**src/rtl/icache_pkg.sv**
```systemverilog
// Shared definitions for the instruction-cache refill path.
//
// Contents:
//   IC_BLOCK_WORDS        default number of 32-bit words per cache line
//   IC_OFFSET_W           byte-offset width within a line, log2(IC_BLOCK_WORDS*4)
//   icache_refill_state_t refill controller states
package icache_pkg;

  localparam int IC_BLOCK_WORDS = 4;
  localparam int IC_OFFSET_W    = $clog2(IC_BLOCK_WORDS * 4);

  typedef enum logic [1:0] {
    IDLE = 2'd0,
    REQ  = 2'd1,
    FILL = 2'd2,
    DONE = 2'd3
  } icache_refill_state_t;

endpackage

```
**src/rtl/icache_beat_counter.sv**
```systemverilog
// Beat counter for a cache-line refill burst.
//
// Counts accepted read beats within one line. The count clears on load and
// wraps to zero after the last beat of the line. The word index adds a start
// offset to the count so that a burst beginning mid-line walks the line in
// wrapping order; with a zero start offset the index equals the count.
//
// Ports:
//   clk_i      clock, rising edge
//   reset_n_i  asynchronous active-low reset; clears the count
//   load_i     clear the count to 0 (start of a burst)
//   inc_i      advance the count by one beat
//   start_i    word offset of the first beat within the line
//   cnt_o      beats received so far in this burst
//   idx_o      word index within the line for the current beat
module icache_beat_counter #(
  parameter int  WORDS = 4,
  localparam int CW    = $clog2(WORDS)
) (
  input  logic          clk_i,
  input  logic          reset_n_i,
  input  logic          load_i,
  input  logic          inc_i,
  input  logic [CW-1:0] start_i,
  output logic [CW-1:0] cnt_o,
  output logic [CW-1:0] idx_o
);

  logic [CW-1:0] cnt_reg;
  logic [CW-1:0] cnt_next;

  always_comb begin
    cnt_next = cnt_reg;
    if (load_i) begin
      cnt_next = '0;
    end else if (inc_i) begin
      // WORDS is a power of two, so natural overflow is the line wrap.
      cnt_next = cnt_reg + CW'(1);
    end
  end

  always_ff @(posedge clk_i or negedge reset_n_i) begin
    if (!reset_n_i) begin
      cnt_reg <= '0;
    end else begin
      cnt_reg <= cnt_next;
    end
  end

  assign cnt_o = cnt_reg;
  // Modular add: wraps inside the line for critical-word-first ordering.
  assign idx_o = cnt_reg + start_i;

endmodule

```
**src/rtl/icache_refill_ctrl.sv**
```systemverilog
// Instruction-cache miss/refill controller for the fetch stage.
//
// On a fetch miss it issues one burst read for the missing line, writes the
// returned beats into the cache data array, pulses fill-done when the line is
// complete, and stalls fetch meanwhile. Replacement state is only allowed to
// update while idle (hits) and on the fill-done cycle.
//
// Optional build macro: ICACHE_CRIT_WORD_FIRST_EN
//   Defined   : request the missed word first, fill the line in wrapping
//               order, release the stall after the first beat and add the
//               crit_valid_o port.
//   Undefined : line-order fill with the stall held until fill-done.
//
// Ports:
//   clk_i             clock, rising edge
//   reset_n_i         asynchronous active-low reset
//   fetch_valid_i     fetch stage holds a valid pc_f_i
//   pc_f_i            fetch byte address
//   instr_hit_f_i     cache lookup hit for pc_f_i
//   flush_i           branch redirect; drops a request not yet accepted
//   mem_req_o         burst read request (held until mem_ready_i)
//   mem_addr_o        burst start byte address
//   mem_ready_i       memory accepted the request
//   mem_rvalid_i      read beat valid
//   mem_rdata_i       read beat data
//   ic_we_o           data-array write strobe
//   ic_waddr_o        byte address of the word written
//   ic_wdata_o        word written
//   ic_fill_done_o    one-cycle pulse: line complete, set tag/valid
//   ic_repl_permit_o  replacement state may update
//   stall_f_o         freeze PC and F/D registers
//   crit_valid_o      (macro only) registered pulse after the first beat
module icache_refill_ctrl
  import icache_pkg::*;
#(
  parameter int BLOCK_WORDS = IC_BLOCK_WORDS,
  parameter int ADDR_W      = 32
) (
  input  logic              clk_i,
  input  logic              reset_n_i,
  input  logic              fetch_valid_i,
  input  logic [ADDR_W-1:0] pc_f_i,
  input  logic              instr_hit_f_i,
  input  logic              flush_i,
  output logic              mem_req_o,
  output logic [ADDR_W-1:0] mem_addr_o,
  input  logic              mem_ready_i,
  input  logic              mem_rvalid_i,
  input  logic [31:0]       mem_rdata_i,
  output logic              ic_we_o,
  output logic [ADDR_W-1:0] ic_waddr_o,
  output logic [31:0]       ic_wdata_o,
  output logic              ic_fill_done_o,
  output logic              ic_repl_permit_o,
  output logic              stall_f_o
`ifdef ICACHE_CRIT_WORD_FIRST_EN
  ,
  output logic              crit_valid_o
`endif
);

  localparam int CW    = $clog2(BLOCK_WORDS);
  localparam int OFF_W = CW + 2;
  localparam logic [ADDR_W-1:0] LINE_MASK = {{(ADDR_W-OFF_W){1'b1}}, {OFF_W{1'b0}}};

  icache_refill_state_t state_reg, state_next;
  logic [ADDR_W-1:0]    base_reg, base_next;

  logic                 miss;
  logic                 start_miss;
  logic                 cnt_load;
  logic                 cnt_inc;
  logic                 cnt_last;
  logic [CW-1:0]        cnt_start;
  logic [CW-1:0]        cnt_val;
  logic [CW-1:0]        cnt_idx;
  logic [ADDR_W-1:0]    req_addr;
  logic [ADDR_W-1:0]    word_off;
  logic                 fill_stall;

  assign miss       = fetch_valid_i & ~instr_hit_f_i;
  assign start_miss = (state_reg == IDLE) & miss & ~flush_i;
  assign cnt_load   = (state_reg == REQ) & mem_ready_i;
  assign cnt_inc    = (state_reg == FILL) & mem_rvalid_i;
  assign cnt_last   = (cnt_val == CW'(BLOCK_WORDS - 1));
  assign word_off   = {{(ADDR_W-OFF_W){1'b0}}, cnt_idx, 2'b00};

`ifdef ICACHE_CRIT_WORD_FIRST_EN
  logic [CW-1:0] off_reg;
  logic          crit_valid_reg;

  // Word offset of the missed PC; the burst starts there and wraps.
  always_ff @(posedge clk_i or negedge reset_n_i) begin
    if (!reset_n_i) begin
      off_reg        <= '0;
      crit_valid_reg <= 1'b0;
    end else begin
      if (start_miss) begin
        off_reg <= pc_f_i[OFF_W-1:2];
      end
      crit_valid_reg <= cnt_inc & (cnt_val == '0);
    end
  end

  assign cnt_start    = off_reg;
  assign req_addr     = base_reg | {{(ADDR_W-OFF_W){1'b0}}, off_reg, 2'b00};
  // Before the first beat fetch waits; afterwards only a fresh miss waits.
  assign fill_stall   = (cnt_val == '0) | miss;
  assign crit_valid_o = crit_valid_reg;
`else
  assign cnt_start  = '0;
  assign req_addr   = base_reg;
  assign fill_stall = 1'b1;
`endif

  icache_beat_counter #(
    .WORDS (BLOCK_WORDS)
  ) u_beat_counter (
    .clk_i     (clk_i),
    .reset_n_i (reset_n_i),
    .load_i    (cnt_load),
    .inc_i     (cnt_inc),
    .start_i   (cnt_start),
    .cnt_o     (cnt_val),
    .idx_o     (cnt_idx)
  );

  always_ff @(posedge clk_i or negedge reset_n_i) begin
    if (!reset_n_i) begin
      state_reg <= IDLE;
      base_reg  <= '0;
    end else begin
      state_reg <= state_next;
      base_reg  <= base_next;
    end
  end

  always_comb begin
    state_next       = state_reg;
    base_next        = base_reg;
    mem_req_o        = 1'b0;
    mem_addr_o       = '0;
    ic_we_o          = 1'b0;
    ic_waddr_o       = '0;
    ic_wdata_o       = '0;
    ic_fill_done_o   = 1'b0;
    ic_repl_permit_o = 1'b0;
    stall_f_o        = 1'b0;

    case (state_reg)
      IDLE: begin
        ic_repl_permit_o = 1'b1;
        stall_f_o        = miss;
        if (start_miss) begin
          base_next  = pc_f_i & LINE_MASK;
          state_next = REQ;
        end
      end

      REQ: begin
        mem_req_o  = 1'b1;
        mem_addr_o = req_addr;
        stall_f_o  = 1'b1;
        // An accepted request wins over a simultaneous redirect.
        if (mem_ready_i) begin
          state_next = FILL;
        end else if (flush_i) begin
          state_next = IDLE;
        end
      end

      FILL: begin
        // A burst in flight cannot be cancelled, so flush_i is ignored here.
        stall_f_o = fill_stall;
        if (mem_rvalid_i) begin
          ic_we_o    = 1'b1;
          ic_waddr_o = base_reg | word_off;
          ic_wdata_o = mem_rdata_i;
          if (cnt_last) begin
            state_next = DONE;
          end
        end
      end

      DONE: begin
        ic_fill_done_o   = 1'b1;
        ic_repl_permit_o = 1'b1;
        stall_f_o        = 1'b1;
        state_next       = IDLE;
      end

      default: begin
        state_next = IDLE;
      end
    endcase
  end

endmodule
```
**config.mk**
```make
export PLATFORM = asap7
export DESIGN_NAME = icache_refill_ctrl
export DESIGN_NICKNAME = d
export VERILOG_FILES = /design/src/rtl/icache_pkg.sv /design/src/rtl/icache_beat_counter.sv /design/src/rtl/icache_refill_ctrl.sv
export SDC_FILE = /design/constraint.sdc
export NUM_CORES = 1
export LEC_CHECK = 0
export ABC_AREA = 1
export BUFFER_PORTS_ARGS = -buffer_cell BUFx2_ASAP7_75t_R
export CORE_MARGIN = 1
export CORE_UTILIZATION = 33
export CORNER = BC
export DETAILED_ROUTE_END_ITERATION = 10
export PLACE_DENSITY = 0.68
export RECOVER_POWER = 25
export SETUP_SLACK_MARGIN = 10.0
export SYNTH_ARGS = -nofsm -noshare
export SYNTH_HDL_FRONTEND = slang
export SYNTH_SLANG_ARGS = --single-unit
```
**constraint.sdc**
```tcl
# times in ps, capacitances in fF
create_clock -name clk_i -period 160 [get_ports clk_i]
set_input_delay 16 -clock clk_i [delete_from_list [all_inputs] [get_ports clk_i]]
set_output_delay 16 -clock clk_i [all_outputs]
set_load 0.5 [all_outputs]
```
==> flow_metrics.py, run 1 <==
metrics = {
    "finish": {
        "stdcell_area_um2": 62.6,
        "largest_reg_flops": 28,
        "fin_nets": 651,
        "layout-drive-gt1-share_pct": 57.9,
        "n_fill_cell": 512,
        "final_common_cell": "BUFx2",
        "syn2layout_area_growth_pct": 73.3,
        "layout.cells.most_common_list": "BUFx2 (171), BUFx3 (78), INVx1 (61)",
        "finish.utilization_pct": 58.5,
        "final_cell_count_no_fill": 656,
        "antenna_cells": 0,
    },
    "logic_synthesis": {
        "ys_warn_count": 1,
        "yosys.area.top_type": "DFFASRHQNx1",
        "netlist.area_leader.share_pct": 33.6,
        "synth-simple-area-share_pct": 29.9,
        "ys_seq_elements": 32,
        "syn_area_per_cell_um2": 0.121,
        "syn_area_um2": 36.1,
        "synthAdderAreaFrac_pct": 0,
        "synth_compound_area_share_pct": 19.7,
        "yosysSeqAreaShare_pct": 33.6,
        "syn_inst": 299,
        "synth_cell_types": 20,
        "synth_area_leaders": "DFFASRHQNx1 (34%), OAI21x1 (19%), NOR2x1 (13%)",
        "synth_comb_area_leader": "simple AND/OR/NAND/NOR gates",
        "synth_xor_area_share_pct": 0,
    },
    "run_status": {
        "status": "finished with violations",
        "violations": "setup timing",
    },
    "placed_design": {
        "port_buffers": 161,
        "dp.cells": 559,
        "gp_congestion": 0.534,
        "dp_hpwl_um": 741,
        "postPlaceCellArea_um2": 50.2,
    },
    "global_routing": {
        "grt_usage_pct": 7.92,
        "overflow": 0,
        "grt_pass1_wl_um": 1590,
        "grt_pass1_vias": 3630,
        "grt_max_degree": 34,
    },
    "routing": {
        "firstDrtPassIters": 4,
        "drt_iter0_drc": 48,
        "antenna_left": 0,
        "vias": 3629,
        "viasPerCell": 5.53,
        "post-route-drc-count": 0,
        "wl_m2_um": 336,
        "dr_wl_m3_um": 513,
        "wl_m4_um": 111,
        "wl_um": 1050,
        "wire_per_inst_um": 1.61,
    },
    "sta": {
        "drv_slew": 0,
        "fin_ws_ps": -37.6,
        "max_clock_freq_ghz": 5.06,
        "hold_viol": 0,
        "rsz0062_at_grt": "yes",
        "slew_headroom_pct": 66.8,
        "setup_viol": 126,
        "finalCritPeriodShare_pct": 124,
        "period_minus_slack_ps": 198,
        "fin_skew_ps": 1.58,
        "tightestPinTransition_ps": 106,
    },
    "floorplan": {
        "die_area_um2": 155,
        "pin_count": 172,
        "die_w_um": 12.5,
        "die_h_um": 12.5,
        "start_util_pct": 33.8,
        "core-area_um2": 107,
        "fp-row-count": 38,
    },
    "worst_setup_path": {
        "r2r_end": "base_reg[25]",
        "crit_required_ps": 144,
        "startpoint_type": "flip-flop",
        "worst-r2r-setup-slack_ps": -20,
        "cp-end-kind": "output port",
        "timing.rr.start": "state_reg[1]",
        "critPathMaxFanout": 33,
        "criticalPathCategory": "flip-flop to output port",
        "r2r.worst_path.cells": 8,
        "cp.arrival_ps": 182,
    },
    "hold_path": {
        "hp-class": "input port to async pin",
    },
    "clock_tree": {
        "cts_buffer_depth": 2,
        "cts.sinks": 32,
        "clk_pin_slew_ps": 22,
        "cts_root_buf": "BUFx2",
        "clock_latency_ps": 36,
        "h-tree-depth": 2,
        "cts_buffers": 5,
        "cts_tree": "built",
    },
    "power_and_ir_drop": {
        "p_int_mw": 1.41,
        "leakagePower_nw": 36.0,
        "finalPower_mw": 2.54,
        "pwr-share-comb_pct": 62.2,
        "max-vdd-ir-drop_mv": 16.9,
        "power.switching_mw": 1.13,
        "seqPwrFrac_pct": 30.2,
        "clock_power_share_pct": 7.6,
        "p_per_area_nw_per_um2": 40600,
        "swShare_pct": 44.5,
    },
    "job": {
        "maxCapViolations": 0,
    },
}
## worst max path at each step
| stage | from | end | slack (ps) | cells after the start |
|---|---|---|---|---|
| final | state_reg[0] | ic_wdata_o[25] | -38 | 6 |
| after global routing | state_reg[0] | ic_waddr_o[18] | -42 | 6 |
| after CTS | state_reg[0] | ic_waddr_o[18] | -36 | 6 |
| after detailed placement | state_reg[1] | base_reg[13] | 1 | 6 |
| after global placement | state_reg[1] | base_reg[13] | 3 | 6 |
| after floorplan | state_reg[0] | ic_waddr_o[21] | -4 | 6 |
## worst max-delay path: stages, from the launching register on
cell and delay (ps):
DFFASRHQNx1 48, INVx2 12, NOR2x2 10, BUFx3 17, BUFx12f 15, AND3x1 19
BUFx2 13
## per-layer routing
metal  vias to the layer above  part of all wire (%)  track usage, %
M1                        1422                     -               -
M2                        1847                    32            15.1
M3                         247                    49            16.4
M4                         113                    11            3.38
M5                           0                   8.8            4.01
M6                           0                     0               0
M7                           -                     0               0
## Yosys cell counts
master	count
OAI21x1	59
BUFx6f	4
OR2x6	1
TIEHIx1	1
INVx1	62
INVx2	2
DFFASRHQNx1	32
AND3x1	33
OR2x2	3
BUFx12f	4
AO31x2	1
AND2x4	1
NOR2x1	53
BUFx4f	1
NAND2x2	2
TIELOx1	1
BUFx3	2
NAND2x1	9
BUFx2	17
NOR2x2	11
## area by class of cell
type,count,area [µm²],area share (%)
multi-input combinational,176,20.8,33.3
clock buffer,7,0.671,1.07
tap,76,2.22,3.54
sequential,32,12.1,19.4
inverter,64,2.87,4.59
timing repair buffer,263,22.2,35.5
tie,38,1.66,2.66
## timing repair
action | CTS | global route
cloned | 9 | 1
setup endpoints to repair | 124 | 127
hold buffers | 57 | 2
gates resized for setup | 108 | 30
pin swaps | 13 | 38
setup buffers | 11 | 11
endpoints found under the hold margin | 63 | 2
## metrics by stage
step | hold WS, ps | worst slack, ps | TNS [ps]
floorplan | -0.903 | -4.49 | -44.9
global placement | 29.1 | 3.21 | 0
finish | 5.73 | -37.6 | -3482
CTS | 0.383 | -36.5 | -3207
detailed placement | 29.2 | 1.48 | 0
global route | 7.05 | -42.4 | -4146
## power by group through the flow
stage | Combinational [mW] | Sequential, mW | Clock (mW)
after detailed placement | 1.11 | 0.711 | 0
final | 1.58 | 0.767 | 0.194
after global routing | 1.65 | 0.777 | 0.203
after floorplan | 0.830 | 0.701 | 0
after global placement | 1.10 | 0.709 | 0
after CTS | 1.44 | 0.729 | 0.196
## cells by family (layout without fill, tap and decap cells)
kind of cell	after synthesis	after routing
DFF	32	32
other	2	38
buffers and inverters	92	334
AOI/OAI and AO/OA	60	60
and+or+nand+nor	113	116
(Power assumes the default switching activity.)
==> inputs of run 2 (changes only) <==
--- a/config.mk
+++ b/config.mk
@@ -5,13 +5,12 @@
 export SDC_FILE = /design/constraint.sdc
 export NUM_CORES = 1
 export LEC_CHECK = 0
-export ABC_AREA = 1
 export BUFFER_PORTS_ARGS = -buffer_cell BUFx2_ASAP7_75t_R
 export CORE_MARGIN = 1
 export CORE_UTILIZATION = 33
 export CORNER = BC
 export DETAILED_ROUTE_END_ITERATION = 10
-export PLACE_DENSITY = 0.68
+export PLACE_DENSITY = 0.71
 export RECOVER_POWER = 25
 export SETUP_SLACK_MARGIN = 10.0
 export SYNTH_ARGS = -nofsm -noshare
==> run 2 against run 1 <==
Compared with the run above:
- the run still ends with setup timing unresolved
- global-route usage rose by 0.74 points
- largest cell class unchanged
- highest routed layer unchanged
- fmax fell by 4.0%
- clock-buffer cell count did not move
- critical path type is now flip-flop to flip-flop
==> flow_metrics.py, run 2 <==
metrics = {
    "run_status": {
        "status": "finished with violations",
        "violations": "setup timing",
    },
    "sta": {
        "period_minus_slack_ps": 206,
        "finalCritPeriodShare_pct": 129,
        "hold_viol": 0,
        "tightestPinTransition_ps": 114,
        "max_clock_freq_ghz": 4.86,
        "setup_viol": 124,
        "drv_slew": 0,
        "slew_headroom_pct": 64.3,
        "rsz0062_at_grt": "yes",
        "fin_ws_ps": -45.8,
        "fin_skew_ps": 3.15,
    },
    "global_routing": {
        "grt_pass1_vias": 3239,
        "grt_usage_pct": 8.66,
        "grt_max_degree": 33,
        "overflow": 0,
        "grt_pass1_wl_um": 1510,
    },
    "logic_synthesis": {
        "syn_area_per_cell_um2": 0.133,
        "synth_cell_types": 26,
        "synth_area_leaders": "DFFASRHQNx1 (40%), NOR2x1 (24%), AO21x1 (8.1%)",
        "yosysSeqAreaShare_pct": 40.2,
        "syn_area_um2": 30.2,
        "synthFlopType": "DFFASRHQNx1",
        "ys_warn_count": 1,
        "synth_common_cells": "NOR2x1 (83), DFFASRHQNx1 (32), AO21x1 (28)",
        "syn_inst": 228,
        "synthArstFlopShare_pct": 100,
        "ys_seq_elements": 32,
        "post-synth-top-count-cell": "NOR2x1",
        "netlist.area_leader.share_pct": 40.2,
        "yosys.area.top_type": "DFFASRHQNx1",
    },
    "power_and_ir_drop": {
        "p_per_area_nw_per_um2": 35800,
        "max-vdd-ir-drop_mv": 9.84,
        "leakagePower_nw": 41.4,
    },
    "hold_path": {
        "holdPathStages": 3,
        "hp-class": "input port to flip-flop",
        "holdPathEnd": "state_reg[1]",
        "hold_start": "mem_ready_i",
    },
    "floorplan": {
        "die_w_um": 11.6,
        "pin_count": 172,
        "start_util_pct": 33.6,
        "core-area_um2": 89.8,
        "die_area_um2": 134,
        "die_h_um": 11.6,
        "fp-row-count": 35,
    },
    "worst_setup_path": {
        "crit_required_ps": 195,
        "cp-end-kind": "flip-flop",
        "timing.rr.start": "state_reg[0]",
        "r2r_end": "base_reg[15]",
        "worst-r2r-setup-slack_ps": -46,
        "cp.arrival_ps": 241,
        "critPathMaxFanout": 6,
        "criticalPathCategory": "flip-flop to flip-flop",
        "r2r.worst_path.cells": 9,
        "startpoint_type": "flip-flop",
    },
    "routing": {
        "maxUsedRoutingLayer": "M5",
        "post-route-drc-count": 0,
        "wire_per_inst_um": 1.72,
        "wl_m2_um": 335,
        "antenna_left": 0,
        "vias": 3221,
        "wl_um": 1010,
        "drt_iter0_drc": 24,
        "firstDrtPassIters": 4,
        "wl_m4_um": 87,
        "viasPerCell": 5.48,
        "dr_wl_m3_um": 507,
    },
    "job": {
        "maxCapViolations": 0,
    },
    "placed_design": {
        "dp.cells": 487,
        "dp_hpwl_um": 638,
        "postPlaceCellArea_um2": 45.0,
        "gp_congestion": 0.574,
        "port_buffers": 161,
    },
    "clock_tree": {
        "cts_buffers": 5,
        "cts_root_buf": "BUFx2",
        "h-tree-depth": 2,
        "cts_buffer_depth": 2,
        "clk_pin_slew_ps": 23,
        "cts_tree": "built",
        "clock_latency_ps": 38,
        "cts.sinks": 32,
    },
    "finish": {
        "syn2layout_area_growth_pct": 101,
        "largest_reg_flops": 28,
        "final_common_cell": "BUFx2",
        "final_cell_count_no_fill": 588,
        "finish.utilization_pct": 67.6,
        "stdcell_area_um2": 60.7,
        "fin_nets": 588,
        "antenna_cells": 0,
        "layout-drive-gt1-share_pct": 72.0,
        "layout.cells.most_common_list": "BUFx2 (138), BUFx3 (91), NOR2x2 (50)",
    },
}
==> run 2: cell types whose count changed after synthesis, moves of 5 or more <==
cell and delta:
OAI21x1 -59, INVx1 -51, AND3x1 -32, NOR2x1 +30, AO21x1 +28, AND2x2 +25
NOR2x2 -11, AND2x4 +10, BUFx2 -10, NAND2x1 -7, BUFx3 +5
==> run 2: power breakdown <==
| part | internal (mW) | switching, mW | total (mW) |
|---|---|---|---|
| combinational | 0.712 | 0.445 | 1.16 |
| sequential | 0.517 | 0.291 | 0.808 |
| clock | 0.101 | 0.107 | 0.208 |
| total | 1.33 | 0.843 | 2.17 |
==> run 2: routing by layer <==
metal | track usage [%] | vias to the layer above
M1 | - | 1228
M2 | 17.0 | 1686
M3 | 17.7 | 209
M4 | 3.36 | 98
M5 | 4.46 | 0
M6 | 0 | 0
M7 | 0 | -
==> run 2: timing repair <==
item	CTS	global route
pin swaps	5	15
setup endpoints to repair	123	125
setup buffers	12	10
cloned	14	4
hold buffers	53	4
hold endpoints to repair	63	4
resized for setup	132	89
==> run 2: critical path, stage by stage (launching register included) <==
cell	delay, ps
DFFASRHQNx1	51
BUFx3	19
BUFx3	13
BUFx6f	11
BUFx6f	11
AND5x2	30
BUFx6f	20
BUFx12f	17
NOR2x2	8
AO21x1	17
==> run 2: metrics by stage <==
stage | total power, mW | setup WS (ps) | TNS, ps | hold WS, ps
after floorplan | 1.27 | -8.65 | -248 | -0.903
after global placement | 1.48 | 2.49 | 0 | 29.9
after detailed placement | 1.49 | 1.87 | 0 | 30.0
after CTS | 1.94 | -41.2 | -4274 | 0.000666
after global routing | 2.24 | -49.6 | -5526 | 0.934
final | 2.17 | -45.8 | -4718 | 2.79
==> run 2: final cells by class <==
cell class | instances | area (µm²)
repair inverters | 7 | 0.773
clock inverters | 1 | 0.0729
repair buffers | 259 | 23.4
fillers | 433 | 29.1
well taps | 70 | 2.04
clock buffers | 7 | 0.714
inverters | 13 | 0.758
flip-flops and latches | 32 | 12.1
multi-input cells | 161 | 19.2
tie cells | 38 | 1.66
==> run 2: logic make-up after synthesis <==
group,Yosys count,share of synthesized area [%]
and+or+nand+nor,126,39.5
AOI/OAI and AO/OA,33,9.89
buffers and inverters,33,9.03
DFF,32,40.2
xor gates and xnor gates,2,1.11
other,2,0.290
==> run 2: worst max-delay path by stage <==
| stage | end | start | slack (ps) | cells past startpoint |
|---|---|---|---|---|
| final | base_reg[15] | state_reg[0] | -46 | 9 |
| after global routing | base_reg[15] | state_reg[0] | -50 | 9 |
| after detailed placement | base_reg[16] | state_reg[1] | 2 | 5 |
| after CTS | ic_waddr_o[20] | state_reg[1] | -41 | 7 |
| after floorplan | ic_wdata_o[11] | state_reg[1] | -9 | 6 |
| after global placement | ic_waddr_o[16] | state_reg[0] | 2 | 5 |
==> inputs of run 3 (changes only) <==
--- a/config.mk
+++ b/config.mk
@@ -10,9 +10,10 @@
 export CORE_UTILIZATION = 33
 export CORNER = BC
 export DETAILED_ROUTE_END_ITERATION = 10
-export PLACE_DENSITY = 0.71
+export PLACE_DENSITY = 0.68
 export RECOVER_POWER = 25
 export SETUP_SLACK_MARGIN = 10.0
+export SLEW_MARGIN = 20
 export SYNTH_ARGS = -nofsm -noshare
 export SYNTH_HDL_FRONTEND = slang
 export SYNTH_SLANG_ARGS = --single-unit
==> constraint.sdc (replaced) <==
# times in ps, capacitances in fF
create_clock -name clk_i -period 190 [get_ports clk_i]
set_input_delay 19 -clock clk_i [delete_from_list [all_inputs] [get_ports clk_i]]
set_output_delay 19 -clock clk_i [all_outputs]
set_load 0.5 [all_outputs]
==> run 3 against run 2 <==
Compared with the run above:
- the flow still finishes with violations (setup timing)
- highest routed layer unchanged
- routed wire length fell by 20%
- cell count fell by 9.5%
- via count fell by 14%
- total power fell by 32%
- global-route usage fell by 1.3 points
==> flow_metrics.py, run 3 (same netlist as run 2, synthesis figures left out) <==
metrics = {
    "run_status": {
        "status": "finished with violations",
        "violations": "setup timing",
    },
    "clock_tree": {
        "cts_buffer_depth": 2,
        "cts_buffers": 5,
        "h-tree-depth": 2,
        "cts_tree": "built",
        "cts.sinks": 32,
        "clock_latency_ps": 36,
        "cts_root_buf": "BUFx2",
        "clk_pin_slew_ps": 21,
    },
    "sta": {
        "drv_slew": 0,
        "setup_tns_ps": -746,
        "fin_skew_ps": 2.24,
        "tightestPinTransition_ps": 108,
        "max_clock_freq_ghz": 4.92,
        "finalCritPeriodShare_pct": 107,
        "fin_ws_ps": -13.1,
        "setup_viol": 88,
        "period_minus_slack_ps": 203,
        "slew_headroom_pct": 66.2,
        "rsz0062_at_grt": "yes",
        "hold_viol": 0,
    },
    "worst_setup_path": {
        "criticalPathCategory": "flip-flop to output port",
        "crit_required_ps": 171,
        "worst-r2r-setup-slack_ps": 15,
        "cp.arrival_ps": 184,
        "cp_cell_sequence": "AND2x4, NAND2x2, BUFx6f, INVx6, AND2x2, BUFx2",
        "slowest_stage": "DFFASRHQNx1",
        "crit_path_max_incr_delay_ps": 53,
        "startpoint_type": "flip-flop",
        "cp-end-kind": "output port",
        "critPathMaxFanout": 18,
    },
    "global_routing": {
        "grt_max_degree": 33,
        "grt_pass1_vias": 2872,
        "grt_usage_pct": 7.34,
        "overflow": 0,
        "grt_pass1_wl_um": 1290,
    },
    "finish": {
        "antenna_cells": 0,
        "fin_nets": 532,
        "largest_reg_flops": 28,
        "final_cell_count_no_fill": 532,
        "final_common_cell": "BUFx2",
        "layout-drive-gt1-share_pct": 57.8,
        "syn2layout_area_growth_pct": 63.0,
        "finish.utilization_pct": 54.8,
        "layout.cells.most_common_list": "BUFx2 (185), NOR2x1 (82), DFFASRHQNx1 (32), TIEHIx1 (32), AO21x1 (28)",
    },
    "floorplan": {
        "core-area_um2": 89.8,
        "die_area_um2": 134,
        "start_util_pct": 33.6,
        "die_h_um": 11.6,
        "fp-row-count": 35,
        "die_w_um": 11.6,
        "pin_count": 172,
    },
    "routing": {
        "drt_iter0_drc": 48,
        "wire_per_inst_um": 1.52,
        "antenna_left": 0,
        "viasPerCell": 5.19,
        "dr_wl_m3_um": 375,
        "post-route-drc-count": 0,
        "vias": 2763,
        "firstDrtPassIters": 2,
        "wl_m2_um": 279,
        "wl_m4_um": 66,
        "wl_um": 811,
    },
    "power_and_ir_drop": {
        "p_per_area_nw_per_um2": 30100,
        "leakagePower_nw": 28.3,
        "max-vdd-ir-drop_mv": 7.28,
    },
    "placed_design": {
        "dp_hpwl_um": 650,
        "gp_congestion": 0.540,
        "port_buffers": 161,
        "dp.cells": 485,
    },
    "hold_path": {
        "hp-class": "input port to flip-flop",
    },
    "job": {
        "maxCapViolations": 0,
    },
}
-- run 3: power by group --
part	internal, mW	switching, mW	leakage [nW]
logic	0.424	0.288	24.1
clock network	0.0802	0.0883	0.538
registers	0.435	0.168	3.67
total	0.939	0.544	28.3
-- run 3: what timing repair did --
action / CTS / global route
hold endpoints to repair: 49 / 1
gates cloned: 3 / 0
gates resized for setup: 29 / 9
setup endpoints to repair: 91 / 106
pin swaps: 3 / 0
setup buffers: 6 / 0
hold buffers: 29 / 1
-- run 3: per-stage QoR --
stage	cell area, µm²	setup WS, ps	hold WS [ps]	power (mW)
4_1_cts	48.8	-9.73	0.415	1.48
6_report	49.3	-13.1	1.23	1.48
3_5_place_dp	44.4	21.3	33.8	1.24
2_1_floorplan	31.8	18.3	2.10	1.06
3_3_place_gp	44.4	21.9	33.8	1.23
5_1_grt	49.3	-19.0	0.0431	1.54
-- run 3: layout make-up --
type | count | area [µm²]
repair inverters | 2 | 0.204
well taps | 70 | 2.04
clock inverters | 1 | 0.0729
tie cells | 38 | 1.66
repair buffers | 208 | 16.2
multi-input cells | 161 | 15.6
inverters | 13 | 0.685
flip-flops and latches | 32 | 12.1
fillers | 528 | 40.6
clock buffers | 7 | 0.671
-- run 3: worst max-delay path, delay by kind of cell, from the launching register on --
kind                   cells  cell delay, ps
buffers and inverters      3              38
AND/OR/NAND/NOR            3              49
flip-flops                 1              53
-- run 3: final timing paths --
path                                               from                      end  depth (start not counted)
worst max register to register             state_reg[1]             base_reg[10]                          5
worst min-delay path                         pc_f_i[26]             base_reg[26]                          4
worst min register to register  u_beat_counter.cnt_o[0]  u_beat_counter.cnt_o[0]                          2
worst max-delay path                       state_reg[0]           ic_wdata_o[13]                          6
min in group asynchronous                     reset_n_i              base_reg[6]                          2
max in group asynchronous                     reset_n_i              base_reg[8]                          2
-- run 3: per-layer routing --
layer / track usage (%) / up-vias / share of wire [%]
M1: - / 1116 / -
M2: 14.4 / 1347 / 34
M3: 14.4 / 191 / 46
M4: 2.79 / 109 / 8.1
M5: 4.68 / 0 / 11
M6: 0 / 0 / 0
M7: 0 / - / 0
